<file path="src/rtl/block_tx.sv">
// UART transmitter: start bit, 8 data bits LSB-first, optional even parity, one stop bit.
// Define UART_TX_PARITY_EN to include the even-parity bit in every frame.
module block_tx #(
    parameter int REFERENCE_CLOCK = 50000000,
    parameter int BAUD            = 9600
) (
    input  logic       clk,
    input  logic       reset,
    input  logic [7:0] DATA_TX,
    input  logic       TX_Send,
    output logic       TX_Port,
    output logic       TX_Busy,
    output logic       TX_Done
);

    localparam int DIV = REFERENCE_CLOCK / BAUD;
    localparam int CW  = (DIV > 1) ? $clog2(DIV) : 1;
    localparam logic [CW-1:0] LAST = CW'(DIV - 1);

    typedef enum logic [2:0] {
        IDLE,
        START,
        DATA,
`ifdef UART_TX_PARITY_EN
        PARITY,
`endif
        STOP
    } state_t;

    state_t        state, state_n;
    logic [CW-1:0] cnt, cnt_n;
    logic [2:0]    idx, idx_n;
    logic [7:0]    shift, shift_n;
    logic          port_n, busy_n, done_n;
    logic          bit_end;
`ifdef UART_TX_PARITY_EN
    logic          par, par_n;
`endif

    assign bit_end = (cnt == LAST);

    always_ff @(posedge clk or negedge reset) begin
        if (!reset) begin
            state   <= IDLE;
            cnt     <= '0;
            idx     <= '0;
            shift   <= '0;
            TX_Port <= 1'b1;
            TX_Busy <= 1'b0;
            TX_Done <= 1'b0;
`ifdef UART_TX_PARITY_EN
            par     <= 1'b0;
`endif
        end else begin
            state   <= state_n;
            cnt     <= cnt_n;
            idx     <= idx_n;
            shift   <= shift_n;
            TX_Port <= port_n;
            TX_Busy <= busy_n;
            TX_Done <= done_n;
`ifdef UART_TX_PARITY_EN
            par     <= par_n;
`endif
        end
    end

    // The line value for the next bit is chosen on the edge that ends the current one,
    // so the registered TX_Port switches exactly on bit boundaries.
    always_comb begin
        state_n = state;
        cnt_n   = cnt;
        idx_n   = idx;
        shift_n = shift;
        port_n  = TX_Port;
        busy_n  = TX_Busy;
        done_n  = 1'b0;
`ifdef UART_TX_PARITY_EN
        par_n   = par;
`endif
        if (state != IDLE) begin
            cnt_n = bit_end ? '0 : cnt + CW'(1);
        end

        case (state)
            IDLE: begin
                port_n = 1'b1;
                if (TX_Send) begin
                    shift_n = DATA_TX;
`ifdef UART_TX_PARITY_EN
                    par_n   = ^DATA_TX;
`endif
                    state_n = START;
                    busy_n  = 1'b1;
                    cnt_n   = '0;
                    port_n  = 1'b0;
                end
            end
            START: begin
                if (bit_end) begin
                    state_n = DATA;
                    idx_n   = '0;
                    port_n  = shift[0];
                end
            end
            DATA: begin
                if (bit_end) begin
                    shift_n = {1'b0, shift[7:1]};
                    if (idx == 3'd7) begin
`ifdef UART_TX_PARITY_EN
                        state_n = PARITY;
                        port_n  = par;
`else
                        state_n = STOP;
                        port_n  = 1'b1;
`endif
                    end else begin
                        idx_n  = idx + 3'd1;
                        port_n = shift[1];
                    end
                end
            end
`ifdef UART_TX_PARITY_EN
            PARITY: begin
                if (bit_end) begin
                    state_n = STOP;
                    port_n  = 1'b1;
                end
            end
`endif
            STOP: begin
                if (bit_end) begin
                    state_n = IDLE;
                    busy_n  = 1'b0;
                    done_n  = 1'b1;
                    port_n  = 1'b1;
                end
            end
            default: begin
                state_n = IDLE;
                busy_n  = 1'b0;
                port_n  = 1'b1;
            end
        endcase
    end

endmodule

</file>
<file path="config.mk">
export PLATFORM = asap7
export DESIGN_NAME = block_tx
export DESIGN_NICKNAME = d
export VERILOG_FILES = /design/src/rtl/block_tx.sv
export SDC_FILE = /design/constraint.sdc
export NUM_CORES = 1
export LEC_CHECK = 0
export ABC_AREA = 0
export BUFFER_PORTS_ARGS = -buffer_cell BUFx2_ASAP7_75t_R
export CAP_MARGIN = 15
export CELL_PAD_IN_SITES_DETAIL_PLACEMENT = 1
export CELL_PAD_IN_SITES_GLOBAL_PLACEMENT = 1
export CORE_ASPECT_RATIO = 0.8
export CORE_UTILIZATION = 50
export CORNER = BC
export CTS_BUF_LIST = BUFx2_ASAP7_75t_R BUFx4_ASAP7_75t_R BUFx8_ASAP7_75t_R
export DETAILED_ROUTE_END_ITERATION = 7
export PLACE_DENSITY_LB_ADDON = 0.1
export SLEW_MARGIN = 0
export SYNTH_ARGS = -nofsm -noshare
export SYNTH_HDL_FRONTEND = slang
export SYNTH_SLANG_ARGS = --single-unit
export TNS_END_PERCENT = 50
</file>
<file path="constraint.sdc">
# times in ps, capacitances in fF
create_clock -name clk -period 250 [get_ports clk]
set_input_delay 25 -clock clk [delete_from_list [all_inputs] [get_ports clk]]
set_output_delay 25 -clock clk [all_outputs]
set_load 0.5 [all_outputs]
</file>
<file path="asap7_excerpts/config.mk">
# Some lines of asap7/config.mk
# The design's config.mk overrides what is set with ?=.
export DONT_USE_CELLS          = *x1p*_ASAP7* *xp*_ASAP7*
export DONT_USE_CELLS          += SDF* ICG*
export PLACE_DENSITY ?= 0.60
export MIN_ROUTING_LAYER       ?= M2
export MIN_CLK_ROUTING_LAYER   ?= M4
export MAX_ROUTING_LAYER       ?= M7
</file>
<file path="asap7_excerpts/tech.lef">
# Some lines of asap7/lef/asap7_tech_1x_201209.lef
LAYER M2
  TYPE ROUTING ;
  DIRECTION HORIZONTAL ;
  WIDTH 0.018 ;
  PITCH 0.045 0.036 ;
END M2
LAYER M3
  TYPE ROUTING ;
  DIRECTION VERTICAL ;
  PITCH 0.036 ;
  WIDTH 0.018 ;
END M3
LAYER M4
  TYPE ROUTING ;
  DIRECTION HORIZONTAL ;
  PITCH 0.048 ;
  WIDTH 0.024 ;
END M4
LAYER M5
  TYPE ROUTING ;
  DIRECTION VERTICAL ;
  PITCH 0.048 ;
  WIDTH 0.024 ;
END M5
LAYER M6
  TYPE ROUTING ;
  DIRECTION HORIZONTAL ;
  PITCH 0.064 ;
  WIDTH 0.032 ;
END M6
LAYER M7
  TYPE ROUTING ;
  DIRECTION VERTICAL ;
  PITCH 0.064 ;
  WIDTH 0.032 ;
  TYPE ROUTING ;
  DIRECTION VERTICAL ;
END M7
# Some lines of asap7/lef/asap7sc7p5t_28_R_1x_220121a.lef
SITE asap7sc7p5t
  CLASS CORE ;
  SIZE 0.054 BY 0.270 ;
END asap7sc7p5t
</file>
<file path="asap7_excerpts/setRC.tcl">
# Some lines of asap7/setRC.tcl
# Resistance in kohm and capacitance in fF, per um of wire. Final timing uses extracted values instead.
set_layer_rc -layer M2 -resistance 4.62311E-02 -capacitance 1.84542E-01
set_layer_rc -layer M3 -resistance 3.63251E-02 -capacitance 1.53955E-01
set_layer_rc -layer M4 -resistance 2.03083E-02 -capacitance 1.89434E-01
set_layer_rc -layer M5 -resistance 1.93005E-02 -capacitance 1.71593E-01
set_layer_rc -layer M6 -resistance 1.18619E-02 -capacitance 1.76146E-01
set_layer_rc -layer M7 -resistance 1.25311E-02 -capacitance 1.47030E-01
set_wire_rc -signal -resistance 3.23151E-02 -capacitance 1.73323E-01
set_wire_rc -clock -resistance 5.13971E-02 -capacitance 1.44549E-01
</file>
<file path="asap7_excerpts/cells.lib">
/* Parts of the Liberty data used for synthesis and timing (excerpt, values as in the source). It
   holds, for a selection of cell families, the type with the most total area after synthesis of the
   first run. It also covers part of the worst setup path after synthesis of the first run. Delay
   tables are given for some arcs of that path. Where several tables fit an arc's edges, the slowest
   sets its delay; tables that set no delay on this path are left out. The other tables are samples,
   cut to their first index points. All files have the units and conditions of the first. Everything
   else is left out. */
/* asap7/lib/NLDM/asap7sc7p5t_AO_RVT_FF_nldm_211120.lib.gz */
library (asap7sc7p5t_AO_RVT_FF_nldm_211120) {
  delay_model : table_lookup;
  capacitive_load_unit (1,ff);
  leakage_power_unit : "1pW";
  time_unit : "1ps";
  voltage_unit : "1V";
  nom_temperature : 0;
  nom_voltage : 0.77;
  operating_conditions (PVT_0P77V_0C) {
    process : 1;
    temperature : 0;
    voltage : 0.77;
  }
  cell (AO21x1_ASAP7_75t_R) {
    area : 0.08748;
    leakage_power () {
      value : 82.0151;
    }
    pin (Y) {
      direction : output;
      function : "(A1 * A2) + (B)";
    }
    pin (A1) {
      direction : input;
      capacitance : 0.620008;
      rise_capacitance : 0.620008;
      fall_capacitance : 0.611597;
    }
    pin (A2) {
      direction : input;
      capacitance : 0.634173;
      rise_capacitance : 0.634173;
      fall_capacitance : 0.634001;
    }
    pin (B) {
      direction : input;
      capacitance : 0.634463;
      rise_capacitance : 0.626818;
      fall_capacitance : 0.634463;
    }
  }
}
/* asap7/lib/NLDM/asap7sc7p5t_OA_RVT_FF_nldm_211120.lib.gz */
library (asap7sc7p5t_OA_RVT_FF_nldm_211120) {
  lu_table_template (delay_template_7x7_x1) {
    variable_1 : input_net_transition;
    variable_2 : total_output_net_capacitance;
  }
  cell (OA21x2_ASAP7_75t_R) {
    area : 0.10206;
    leakage_power () {
      value : 118.393;
    }
    pin (Y) {
      direction : output;
      function : "(A1 * B) + (A2 * B)";
      timing () {
        related_pin : "B";
        timing_sense : positive_unate;
        timing_type : combinational;
        when : "(A1 * !A2)";
        cell_rise (delay_template_7x7_x1) {
          index_1 ("5, 10, 20, 40, 80, 160, 320");
          index_2 ("1.44, 2.88, 5.76, 11.52, 23.04, 46.08, 92.16");
          values ( \
            "16.2206, 18.7715, 23.1502, 31.1067, 46.4611, 76.8978, 137.659", \
            "17.1387, 19.688, 24.067, 32.0298, 47.3849, 77.8255, 138.587", \
            "18.9316, 21.4773, 25.8598, 33.8223, 49.1643, 79.6105, 140.368", \
            "21.713, 24.3251, 28.7729, 36.8195, 52.1936, 82.6403, 143.418", \
            "25.7161, 28.3808, 32.8934, 40.9589, 56.4464, 86.9932, 147.727", \
            "31.0501, 33.8855, 38.5195, 46.6284, 62.1785, 92.6434, 153.608", \
            "37.5161, 40.666, 45.6937, 54.1401, 69.7116, 100.244, 161.192" \
          );
        }
      }
    }
    pin (A1) {
      direction : input;
      capacitance : 0.618357;
      rise_capacitance : 0.61012;
      fall_capacitance : 0.618357;
    }
    pin (A2) {
      direction : input;
      capacitance : 0.64849;
      rise_capacitance : 0.64849;
      fall_capacitance : 0.648421;
    }
    pin (B) {
      direction : input;
      capacitance : 0.636321;
      rise_capacitance : 0.636321;
      fall_capacitance : 0.629252;
    }
  }
}
/* asap7/lib/NLDM/asap7sc7p5t_SIMPLE_RVT_FF_nldm_211120.lib.gz */
library (asap7sc7p5t_SIMPLE_RVT_FF_nldm_250407) {
  cell (NAND2x1_ASAP7_75t_R) {
    area : 0.08748;
    cell_leakage_power : 73.0228;
    leakage_power () {
      value : 73.0228;
    }
    pin (Y) {
      direction : output;
      function : "(!A) + (!B)";
    }
    pin (A) {
      direction : input;
      capacitance : 1.07898;
      rise_capacitance : 1.07898;
      fall_capacitance : 1.04531;
    }
    pin (B) {
      direction : input;
      capacitance : 1.08055;
      rise_capacitance : 1.07894;
      fall_capacitance : 1.08055;
    }
  }
}
/* asap7/lib/NLDM/asap7sc7p5t_SEQ_RVT_FF_nldm_220123.lib */
library (asap7sc7p5t_SEQ_RVT_FF_nldm_220123) {
  lu_table_template (delay_template_7x7) {
    variable_1 : input_net_transition;
    variable_2 : total_output_net_capacitance;
  }
  power_lut_template (passive_power_template_7x1) {
    variable_1 : input_transition_time;
  }
  cell (DFFASRHQNx1_ASAP7_75t_R) {
    area : 0.37908;
    leakage_power () {
      value : 190.671;
    }
    pin (QN) {
      direction : output;
      function : "IQN";
      timing () {
        related_pin : "CLK";
        timing_sense : non_unate;
        timing_type : rising_edge;
        cell_fall (delay_template_7x7) {
          index_1 ("5, 10, 20, 40, 80, 160, 320");
          index_2 ("0.72, 1.44, 2.88, 5.76, 11.52, 23.04, 46.08");
          values ( \
            "36.5224, 40.4407, 46.7566, 56.3899, 71.9257, 99.6584, 153.253", \
            "38.0546, 41.9779, 48.2945, 57.9249, 73.4601, 101.169, 154.744", \
            "40.8568, 44.7739, 51.0991, 60.73, 76.2625, 103.966, 157.508", \
            "45.0069, 48.9207, 55.2367, 64.8754, 80.4174, 108.155, 161.747", \
            "50.5199, 54.4289, 60.7485, 70.3828, 85.9414, 113.695, 167.257", \
            "57.7569, 61.6462, 67.9493, 77.5765, 93.1119, 120.851, 174.49", \
            "66.8251, 70.6945, 76.9778, 86.5942, 102.135, 129.85, 183.41" \
          );
        }
      }
    }
    pin (CLK) {
      direction : input;
      capacitance : 0.503152;
      rise_capacitance : 0.503152;
      fall_capacitance : 0.502958;
      internal_power () {
        when : "(!D * !RESETN * !SETN * !QN)";
        rise_power (passive_power_template_7x1) {
          index_1 ("5, 10");
          values ( \
            "0.3345, 0.32966" \
          );
        }
      }
    }
    pin (D) {
      direction : input;
      capacitance : 0.623429;
      rise_capacitance : 0.623429;
      fall_capacitance : 0.620511;
    }
    pin (RESETN) {
      direction : input;
      capacitance : 0.802909;
      rise_capacitance : 0.802909;
      fall_capacitance : 0.800303;
    }
    pin (SETN) {
      direction : input;
      capacitance : 1.16446;
      rise_capacitance : 1.16211;
      fall_capacitance : 1.16446;
    }
    ff (IQN,IQNN) {
      clear : "!SETN";
      clocked_on : "CLK";
      next_state : "!D";
      preset : "!RESETN";
    }
  }
}
</file>
Yosys cells after proc, flatten, opt, wreduce, memory -nomap -nowiden

Index checks and enable logic that the tools add are counted.

RAM bits: 0
Logic and storage cells: 58
Memories kept: 0
Bits in latches: 0
Memory bits (read-only): 0
Flip-flop bits (word level): 30

Multiplexer cells: 27
Eq/ne operators: 11
Shift-type cells: 0
Bitwise gates (word level): 1
Order comparisons: 0
Add/subtract/negate cells: 2
Multiply operators: 0
Reduce and logical (&&, ||, !) cells: 10
Divide/modulo/power cells: 0

Operators by type and width:

| cell                                                                  | number |
|---|---|
| 13-bit 2-to-1 mux                                                     | 4 |
| 3-bit 2-to-1 mux                                                      | 7 |
| 8-bit 2-to-1 mux                                                      | 2 |
| 8-bit one-hot mux with 2 select lines                                 | 1 |
| 13-bit by 1-bit adder with 13-bit output, second input constant       | 1 |
| 13-bit equality test, second input constant                           | 1 |
| 2-bit inequality test, second input constant                          | 6 |
| 3-bit one-hot mux with 4 select lines                                 | 1 |
| 1-bit 2-to-1 mux                                                      | 9 |
| 3-bit AND reduction                                                   | 3 |
| 3-bit by 2-bit equality test with 1-bit output, second input constant | 2 |
| 3-bit one-hot mux with 2 select lines                                 | 1 |
| 5-bit AND reduction                                                   | 1 |
| 1-bit one-hot mux with 4 select lines                                 | 1 |
| 4-bit AND reduction                                                   | 1 |
| 2-bit nonzero test                                                    | 2 |
| 3-bit by 1-bit adder with 3-bit output, second input constant         | 1 |
| 3-bit by 1-bit equality test with 1-bit output, second input constant | 1 |
| 3-bit equality test, second input constant                            | 1 |
| 3-bit logical NOT                                                     | 1 |
| 1-bit one-hot mux with 3 select lines                                 | 1 |
| 3-bit nonzero test                                                    | 1 |
| 2-bit OR reduction                                                    | 1 |
| 1-bit NOT                                                             | 1 |

Depth between registers and ports, before layout

Gate-level depths: netlist of the first run.

Word-level depth: 5
Mapped depth: 7

Least setup slack after synthesis of the first run

OpenSTA, ideal clock, no wires.

Kind: reg2reg
Start point: register cnt[0]
End point: register shift[4]
Data arrival time: 197.1 ps
Stages on the path, launching flop included: 7
Path buffers: 1
Library setup time: 14.6 ps
Period minus slack after synthesis: 211.7 ps
Path slack: 38.3 ps
Cell sequence: DFFASRHQNx1 OR3x2 OR5x1 OA31x2 BUFx6f NAND2x1 OA21x2

Word-level cells in the longest chain between the ends: 3

RTL lines:

| what                                   | RTL line | RTL |
|---|---|---|
| start, declared                        | 31       | `logic [CW-1:0] cnt, cnt_n;` |
| start signal, assigned                 | 56       | `cnt <= cnt_n;` |
| 13-bit equality test                   | 40       | `assign bit_end = (cnt == LAST);` |
| 2-bit inequality test (no source line) | n/a      |  |
| 3-bit AND reduction (no source line)   | n/a      |  |
| end signal, assigned                   | 58       | `shift <= shift_n;` |
| end, declared                          | 33       | `logic [7:0] shift, shift_n;` |

Every way passes these cells.
A chain may end at the register's enable or synchronous reset.

Worst setup path in the final report of the first run

Start point: register cnt[1]
End point: register shift[3]

The elaborated chain is that of the path after synthesis.

Use of the excerpt's cells after synthesis of the first run

Cells by type:

| cell             | number | total area (sq um) |
|---|---|---|
| DFFASRHQNx1      | 29     | 10.993 |
| AO21x1           | 17     | 1.487 |
| NAND2x1          | 14     | 1.225 |
| OA21x2           | 12     | 1.225 |
| other types (26) | 102    | 9.287 |
| all cells        | 174    | 24.217 |

Worst setup path after synthesis of the first run, arc by arc

OpenSTA, ideal clock, no wires.

Kind: reg2reg
Launch clock arrival: 0.0 ps

Arcs:

| cell        | pins      | edges        | input slew (ps) | fanout | output load (fF) | arc delay (ps) | arrival at the output (ps) |
|---|---|---|---|---|---|---|---|
| DFFASRHQNx1 | CLK to QN | rise to fall | 0.0             | 6      | 4.81             | 51.7           | 51.7 |
| OR3x2       | B to Y    | fall to fall | 36.0            | 6      | 4.04             | 35.4           | 87.1 |
| OR5x1       | E to Y    | fall to fall | 17.2            | 3      | 2.22             | 39.3           | 126.4 |
| OA31x2      | A2 to Y   | fall to fall | 19.6            | 6      | 6.14             | 27.3           | 153.7 |
| BUFx6f      | A to Y    | fall to fall | 21.1            | 10     | 8.18             | 19.5           | 173.2 |
| NAND2x1     | B to Y    | fall to rise | 10.7            | 1      | 0.64             | 7.7            | 180.9 |
| OA21x2      | B to Y    | rise to rise | 12.9            | 1      | 0.62             | 16.2           | 197.1 |

Data arrival time: 197.1 ps
Data required time: 235.4 ps
Path slack: 38.3 ps

==> flow_summary.json, run 1 <==
{
  "ir_drop_mv": 5.38,
  "dr.pass1.iters": 3,
  "dieHeight_um": 8.22,
  "clk_pin_slew_ps": 20,
  "wl_um": 483,
  "syn-cell-area_um2": 24.2,
  "fin_nets": 233,
  "clockBufferDepth": 2,
  "setup-violations-final": 0,
  "cp.required_ps": 274,
  "fin_crit_sh_pct": 84.7,
  "top_usage_layer": "M2",
  "crit_path_max_fanout": 15,
  "worstMarginPinSlew_ps": 99.9,
  "cp-end-kind": "flop",
  "global_route.usage.m4_pct": 2.58,
  "cpLargestDelayFamily": "simple AND/OR/NAND/NOR gates",
  "async_flop_share_pct": 100,
  "cts-htree-levels": 2,
  "drive_above_1_share_pct": 28.4,
  "post_drt_via_cell_ratio": 6.69,
  "syn2layout_area_growth_pct": 16.4,
  "fin_setup_tns_ps": 0,
  "drt_iter0_drc": 27,
  "hp-class": "in2async",
  "dr_wl_m3_um": 237,
  "yosys.cell_types.count": 30,
  "drv_slew": 0,
  "use_m2_pct": 18.1,
  "ys_warn_count": 1,
  "critPathBufInv": 0,
  "grt_max_degree": 30,
  "rsz0062_at_grt": "no",
  "grt_overflow_total": 0,
  "crit_chain": "OR3x2 > OR5x1 > OA31x2 > NAND2x1 > OA21x2",
  "p_per_area_nw_per_um2": 20700,
  "antenna_left": 0,
  "postSynthAreaPerCell_um2": 0.139,
  "violations": "negative hold slack",
  "cts_tree": "done",
  "seq_area_frac_synth_pct": 45.4,
  "relSlewSlack_pct": 68.8,
  "antenna_cells": 0,
  "wirelength_m2_um": 195,
  "drcViolationCount": 0,
  "fillers": 352,
  "place_ws_ps": 41.5,
  "numCtsBuffers": 5,
  "grtUsagem3_pct": 15.1,
  "grt_pass1_wl_um": 800,
  "ios": 14,
  "regArea_um2": 11.0,
  "clk_latency_ps": 37,
  "yosys_register_bits": 29,
  "rows": 22,
  "timing.final.ws_setup_ps": 38.2,
  "synth-main-ff-cell": "DFFASRHQNx1",
  "cpPeakStageDelay_ps": 53,
  "dieArea_um2": 80.4,
  "wire_per_inst_um": 1.82,
  "cts_sinks": 29,
  "io_buffers": 13,
  "core_area_um2": 45.9,
  "critPathArrivalTime_ps": 236,
  "fmax_mhz": 4720,
  "via_count": 1780,
  "slowest_stage": "DFFASRHQNx1",
  "hold_viol_final": 2,
  "status": "finished, violations left",
  "gp_congestion": 0.546,
  "drv_cap": 0,
  "hpwl_um": 358,
  "root_buffer": "BUFx2",
  "place_area_um2": 27.5,
  "critPathKind": "reg2reg",
  "wl_m4_um": 37,
  "die_x_um": 9.78,
  "finish.instance_area_um2": 28.2,
  "r2r_setup_slack_ps": 38,
  "start_util_pct": 52.8,
  "cp-start-kind": "flop",
  "syn_inst": 174,
  "period_minus_slack_ps": 212,
  "track_usage_pct": 7.86,
  "fin_skew_ps": 3.11,
  "p_leak_nw": 13.4,
  "grt_pass1_vias": 1672,
  "fin_hold_ws_ps": -0.200,
  "multi_input_area_um2": 11.6
}
-- through the flow --
stage / util, % / total power, mW / instances / hold WS, ps
after CTS: 61.3 / 0.582 / 265 / 1.51
after floorplan: - / 0.440 / 202 / -0.792
final: 61.4 / 0.584 / 266 / -0.200
after global routing: 61.4 / 0.603 / 266 / 1.49
after detailed placement: 59.9 / 0.476 / 258 / 43.2
after global placement: 59.9 / 0.471 / 258 / 42.4
-- cells in the final DEF, fill, tap and decap left out, types with 3 or more instances in the layout --
cell type    count
BUFx2           20
INVx1           23
AO32x1           5
OR4x1            5
NOR2x1           9
OAI21x1          4
OA211x2          4
OR4x2            4
AO21x1          17
OR5x1            4
TIEHIx1         29
OA21x2          12
AND3x1           7
BUFx3            3
INVx2            3
AND2x2           3
OR3x1            8
DFFASRHQNx1     29
OR2x2            5
NAND2x1         14
-- layer usage --
metal  share of wire [%]  vias to the layer above
M1                     -                      667
M2                    40                     1009
M3                    49                       89
M4                   7.7                       15
M5                   2.5                        0
M6                     0                        0
M7                     0                        -
-- area by class of cell --
| class | count | share of cell area (%) |
|---|---|---|
| Timing Repair Buffer | 17 | 4.55 |
| Multi-Input combinational cell | 114 | 41.0 |
| Tap cell | 44 | 4.55 |
| Sequential cell | 29 | 39.0 |
| Tie cell | 29 | 4.50 |
| Clock buffer | 7 | 2.17 |
| Inverter | 26 | 4.19 |
-- logic make-up after synthesis --
family                    share of synthesized area (%)
AOI/OAI and AO/OA                                  21.1
xor gates and xnor gates                           2.05
buffers and inverters                              6.68
DFF                                                45.4
other                                             0.181
and+or+nand+nor                                    24.6
-- registers in the layout, indices dropped and copies added, names as in the netlist --
name,count
TX_Port,1
state,2
TX_Busy,1
TX_Done,1
shift,8
cnt,13
idx,3
-- power by group --
| part | switching (mW) | internal (mW) |
|---|---|---|
| logic | 0.110 | 0.111 |
| clock network | 0.0591 | 0.0499 |
| registers | 0.0462 | 0.207 |
| total | 0.215 | 0.368 |
-- path summary, 6_finish.rpt --
kind | from | to | cells after the start
min reg2reg | cnt[7] | cnt[7] | 1
min in group clk | TX_Send | shift[7] | 2
min | reset | cnt[4] | 1
max | cnt[1] | shift[3] | 5
max reg2reg | cnt[1] | shift[3] | 5
max in group asynchronous | reset | TX_Port | 1
-- repair_timing --
action                    4_1_cts  5_1_grt
hold buffers                    0        1
setup buffers                   0        0
hold endpoints to repair        0        1
resized for setup               0        0
-- synthesized netlist by cell type, types with 5 or more instances --
master | number | area share [%]
AO32x1 | 5 | 2.4
OR2x2 | 5 | 1.8
DFFASRHQNx1 | 29 | 45
OR4x1 | 5 | 2.1
AO21x1 | 17 | 6.1
AND3x1 | 7 | 2.5
NAND2x1 | 14 | 5.1
NOR2x1 | 9 | 3.3
OR3x1 | 8 | 2.9
INVx1 | 23 | 4.2
OA21x2 | 12 | 5.1
Power figures use the tool's default switching activity.
==> inputs of run 2 (changes only) <==
==> constraint.sdc (replaced) <==
# times in ps, capacitances in fF
create_clock -name clk -period 200 [get_ports clk]
set_input_delay 20 -clock clk [delete_from_list [all_inputs] [get_ports clk]]
set_output_delay 20 -clock clk [all_outputs]
set_load 0.5 [all_outputs]
==> run 2 against run 1 <==
  * The run ends with negative setup slack unresolved
  * Register-to-register slack got worse by 38 ps
  * Via count increased by 8.6%
  * Clock power is 25% higher
  * Die area stayed put
  * Final area increased by 7.1%
  * Final cell count increased by 7.9%
  * Sequential share of layout area down 2.6 points
  * Combinational power up 50%
  * Total power is 33% higher
  * Setup slack worse by 38 ps
  * Global-route usage increased by 0.54 points
  * Critical path type unchanged
==> flow_summary.json, run 2 (synthesized netlist as in run 1, its figures left out) <==
{
  "drv_slew": 0,
  "rows": 22,
  "dp.cells": 272,
  "largest_reg_flops": 13,
  "timing.final.ws_setup_ps": -0.164,
  "hold_viol_final": 0,
  "cp-start-kind": "flop",
  "wire_per_inst_um": 1.86,
  "largest_register": "cnt",
  "final_cell_mix": "29 x DFFASRHQNx1, 29 x TIEHIx1, 23 x INVx1, 21 x BUFx2, 21 x BUFx3",
  "cp-endpoint": "idx[2]",
  "relSlewSlack_pct": 69.2,
  "clk_latency_ps": 37,
  "period_minus_slack_ps": 200,
  "setup-violations-final": 2,
  "drive_above_1_share_pct": 34.6,
  "cp-end-kind": "flop",
  "p_leak_nw": 16.3,
  "p_per_area_nw_per_um2": 25700,
  "drv_cap": 0,
  "fmax_mhz": 5000,
  "regArea_um2": 11.0,
  "grt_max_degree": 30,
  "critPathArrivalTime_ps": 223,
  "antenna_cells": 0,
  "via_count": 1933,
  "final_cells": 287,
  "clk_pin_slew_ps": 20,
  "io_buffers": 13,
  "r2r_start": "cnt[11]",
  "hpwl_um": 384,
  "cp.required_ps": 223,
  "fin_nets": 254,
  "clockBufferDepth": 2,
  "rr_endpoint": "idx[2]",
  "cts_tree": "done",
  "grt_pass1_wl_um": 856,
  "cts-htree-levels": 2,
  "fin_crit_sh_pct": 100,
  "hp-start": "TX_Send",
  "ir_drop_mv": 7.84,
  "r2r_setup_slack_ps": -0.2,
  "syn2layout_area_growth_pct": 24.7,
  "reg_top3": "cnt (13), shift (8), idx (3)",
  "start_util_pct": 52.8,
  "crit_path_max_fanout": 4,
  "multi_input_area_um2": 11.8,
  "cp-startpoint": "cnt[11]",
  "dr.pass1.iters": 4,
  "die_x_um": 9.78,
  "worstMarginPinSlew_ps": 98.4,
  "grt_pass1_vias": 1793,
  "drt_iter0_drc": 35,
  "fin_setup_tns_ps": -0.167,
  "dieHeight_um": 8.22,
  "gp_congestion": 0.573,
  "root_buffer": "BUFx2",
  "antenna_left": 0,
  "wl_um": 535,
  "hp-class": "in2reg",
  "post_drt_via_cell_ratio": 6.74,
  "drcViolationCount": 0,
  "ios": 14,
  "core_area_um2": 45.9,
  "violations": "negative setup slack",
  "fillers": 354,
  "dieArea_um2": 80.4,
  "finalPower_uw": 775,
  "track_usage_pct": 8.39,
  "fin_skew_ps": 2.62,
  "grt_overflow_total": 0,
  "reg2regPathDepth": 6,
  "status": "finished, violations left",
  "numCtsBuffers": 5,
  "critPathKind": "reg2reg",
  "rsz0062_at_grt": "yes",
  "cts_sinks": 29
}
-- run 2: how the worst min path moves through the flow --
stage | endpoint | slack (ps) | depth (start not counted)
3_3_place_gp | shift[7] | 38 | 2
4_1_cts | shift[7] | 4 | 2
2_1_floorplan | TX_Port | -6 | 0
5_1_grt | shift[7] | 2 | 2
6_report | shift[7] | 5 | 2
3_5_place_dp | shift[7] | 38 | 2
-- run 2: metrics by stage --
step	hold WS (ps)	utilization, %	area [µm²]	setup WS, ps
after floorplan	-5.79	-	25.4	-8.00
after global placement	37.8	62.6	28.7	6.83
after detailed placement	37.6	62.6	28.7	3.26
after CTS	4.28	64.3	29.5	0.785
after global routing	2.22	65.8	30.2	-3.96
final	5.03	65.8	30.2	-0.164
-- run 2: routing by layer --
| metal | track usage (%) | vias up | routed length [µm] |
|---|---|---|---|
| M5 | 2.84 | 0 | 18 |
| M2 | 18.9 | 1057 | 195 |
| M3 | 17.0 | 137 | 270 |
| M6 | 0 | 0 | 0 |
| M1 | - | 712 | - |
| M7 | 0 | - | 0 |
| M4 | 2.29 | 27 | 50 |
-- run 2: power breakdown --
group,internal [mW],switching (mW)
clock network,0.0623,0.0732
logic,0.172,0.159
registers,0.259,0.0499
total,0.493,0.282
-- run 2: critical path: stages (launching register included) --
cell and delay, ps:
DFFASRHQNx1 53, INVx2 10, OR4x1 35, OR5x1 42
BUFx3 18, OA21x2 17, OAI22x1 10
-- run 2: final cells by class --
class,instances,area share (%)
Clock buffer,7,2.03
Inverter,26,3.91
Tie cell,29,4.20
Sequential cell,29,36.4
Tap cell,44,4.25
Timing Repair Buffer,37,10.2
Multi-Input combinational cell,115,39.0
-- run 2: timing repair --
item                                   4_1_cts  5_1_grt
gates cloned                                 0        1
endpoints found under the hold margin       29        0
hold buffers                                 2        0
pin swaps                                    1        4
setup endpoints to repair                    2       10
gates resized for setup                      0        2
setup buffers                                0        5
==> inputs of run 3 (changes only) <==
--- a/config.mk
+++ b/config.mk
@@ -15,7 +15,7 @@
 export CORNER = BC
 export CTS_BUF_LIST = BUFx2_ASAP7_75t_R BUFx4_ASAP7_75t_R BUFx8_ASAP7_75t_R
 export DETAILED_ROUTE_END_ITERATION = 7
-export PLACE_DENSITY_LB_ADDON = 0.1
+export PLACE_DENSITY_LB_ADDON = 0.3
 export SLEW_MARGIN = 0
 export SYNTH_ARGS = -nofsm -noshare
 export SYNTH_HDL_FRONTEND = slang
==> run 3 against run 2 <==
  * The run still ends with negative setup slack unresolved
  * Sequential power is essentially flat
  * Combinational power grew 3%
  * Sequential share of layout area shrank 0.21 points
  * Register-to-register slack is essentially flat
  * Critical path depth is the same
  * Core utilization grew 0.38 points
  * Routed wire length grew 8.8%
  * Final area grew 0.58%
  * Setup slack lost 0.40 ps
  * Count of clock-buffer cells in the layout shrank 1
  * Largest cell class unchanged
==> flow_summary.json, run 3 (synthesized netlist as in run 1, its figures left out) <==
{
  "cts_tree": "done",
  "clk_latency_ps": 38,
  "top_usage_layer": "M2",
  "dieHeight_um": 8.22,
  "use_m2_pct": 18.5,
  "largest_reg_flops": 13,
  "critPathArrivalTime_ps": 226,
  "rows": 22,
  "cp-endpoint": "cnt[10]",
  "die_x_um": 9.78,
  "post_drt_via_cell_ratio": 6.79,
  "clk_pin_slew_ps": 23,
  "fin_nets": 256,
  "timing.final.ws_setup_ps": -0.565,
  "final_cell_mix": "29 x DFFASRHQNx1, 29 x TIEHIx1, 23 x INVx1, 22 x BUFx3, 21 x BUFx2",
  "rsz0062_at_grt": "yes",
  "dieArea_um2": 80.4,
  "cp-start-kind": "flop",
  "track_usage_pct": 8.53,
  "wl_m4_um": 42,
  "start_util_pct": 52.8,
  "io_buffers": 13,
  "setup-violations-final": 1,
  "fin_crit_sh_pct": 100,
  "hpwl_um": 382,
  "drive_above_1_share_pct": 35.4,
  "root_buffer": "BUFx2",
  "cts_sinks": 29,
  "status": "finished, violations left",
  "relSlewSlack_pct": 70.1,
  "cp-end-kind": "flop",
  "antenna_left": 0,
  "hp-class": "in2reg",
  "antenna_cells": 0,
  "r2r_start": "cnt[2]",
  "fin_setup_tns_ps": -0.565,
  "fmax_mhz": 4990,
  "grt_max_degree": 30,
  "cp.required_ps": 225,
  "cp-startpoint": "cnt[2]",
  "p_per_area_nw_per_um2": 25500,
  "drcViolationCount": 0,
  "reg2regPathDepth": 6,
  "dr_wl_m3_um": 304,
  "grt_overflow_total": 0,
  "hold_viol_final": 0,
  "gp_congestion": 0.538,
  "grt_pass1_vias": 1850,
  "wl_um": 582,
  "r2r_setup_slack_ps": -0.6,
  "drt_iter0_drc": 69,
  "via_count": 1970,
  "place_ws_ps": -10.5,
  "core_area_um2": 45.9,
  "cts-htree-levels": 2,
  "critPathKind": "reg2reg",
  "global_route.usage.m4_pct": 2.29,
  "ir_drop_mv": 7.95,
  "grtUsagem3_pct": 18.2,
  "fin_skew_ps": 4.18,
  "dr.pass1.iters": 2,
  "drv_slew": 0,
  "largest_register": "cnt",
  "syn2layout_area_growth_pct": 25.4,
  "numCtsBuffers": 5,
  "violations": "negative setup slack",
  "worstMarginPinSlew_ps": 95.6,
  "rr_endpoint": "cnt[10]",
  "whs_path_depth": 2,
  "clockBufferDepth": 2,
  "wire_per_inst_um": 2.01,
  "period_minus_slack_ps": 201,
  "reg_top3": "cnt (13), shift (8), idx (3)",
  "crit_path_max_fanout": 4,
  "drv_cap": 0,
  "p_leak_nw": 16.6,
  "grt_pass1_wl_um": 875,
  "wirelength_m2_um": 222,
  "ios": 14
}
==> run 3: changes by cell type in the layout (fill, tap and decap cells not counted), sizes merged <==
cell and change:
INV +2, BUF +1
==> run 3: report_power, final <==
| part | internal, mW | leakage (nW) | switching, mW | total [mW] |
|---|---|---|---|---|
| Sequential | 0.259 | 3.20 | 0.0527 | 0.311 |
| Combinational | 0.177 | 13.0 | 0.163 | 0.340 |
| Clock | 0.0431 | 0.326 | 0.0793 | 0.122 |
==> run 3: layout make-up <==
type | instances | area [µm²]
clock buffer | 6 | 0.437
clock inverter | 2 | 0.117
fill | 370 | 15.5
inverter | 26 | 1.18
multi-input combinational | 115 | 11.8
sequential | 29 | 11.0
tap | 44 | 1.28
tie | 29 | 1.27
timing repair buffer | 39 | 3.31
==> run 3: repair_timing <==
action,4_1_cts,5_1_grt
pin swaps,1,6
gates cloned,0,1
hold buffers,2,0
hold endpoints to repair,29,0
gates resized for setup,0,3
setup endpoints to repair,18,11
setup buffers,3,4
==> run 3: stage by stage <==
| step | hold slack, ps | cell area [µm²] | util [%] | power (mW) | instances |
|---|---|---|---|---|---|
| after global routing | 2.54 | 30.4 | 66.2 | 0.796 | 290 |
| after CTS | 3.50 | 29.7 | 64.7 | 0.756 | 285 |
| after floorplan | -5.79 | 25.4 | - | 0.550 | 202 |
| after detailed placement | 37.8 | 28.7 | 62.6 | 0.626 | 272 |
| after global placement | 37.5 | 28.7 | 62.6 | 0.615 | 272 |
| final | 3.38 | 30.4 | 66.2 | 0.773 | 290 |
==> run 3: worst max-delay path, stage by stage, from the launching register on <==
cell and delay (ps):
DFFASRHQNx1 53, OR3x2 32, OR4x2 35, BUFx6f 15
OR3x1 22, XNOR2x2 20, OAI22x1 10
==> run 3: worst min-delay path by stage <==
| stage | start | endpoint | slack [ps] |
|---|---|---|---|
| floorplan | reset | TX_Port | -6 |
| global placement | DATA_TX[7] | shift[7] | 38 |
| detailed placement | DATA_TX[7] | shift[7] | 38 |
| CTS | TX_Send | shift[7] | 3 |
| global route | TX_Send | shift[7] | 3 |
| finish | TX_Send | shift[7] | 3 |
==> run 3: per-layer routing <==
metal,up-vias,share of wire [%]
M1,718,-
M2,1125,38
M3,110,52
M4,17,7.2
M5,0,2.1
M6,0,0
M7,-,0
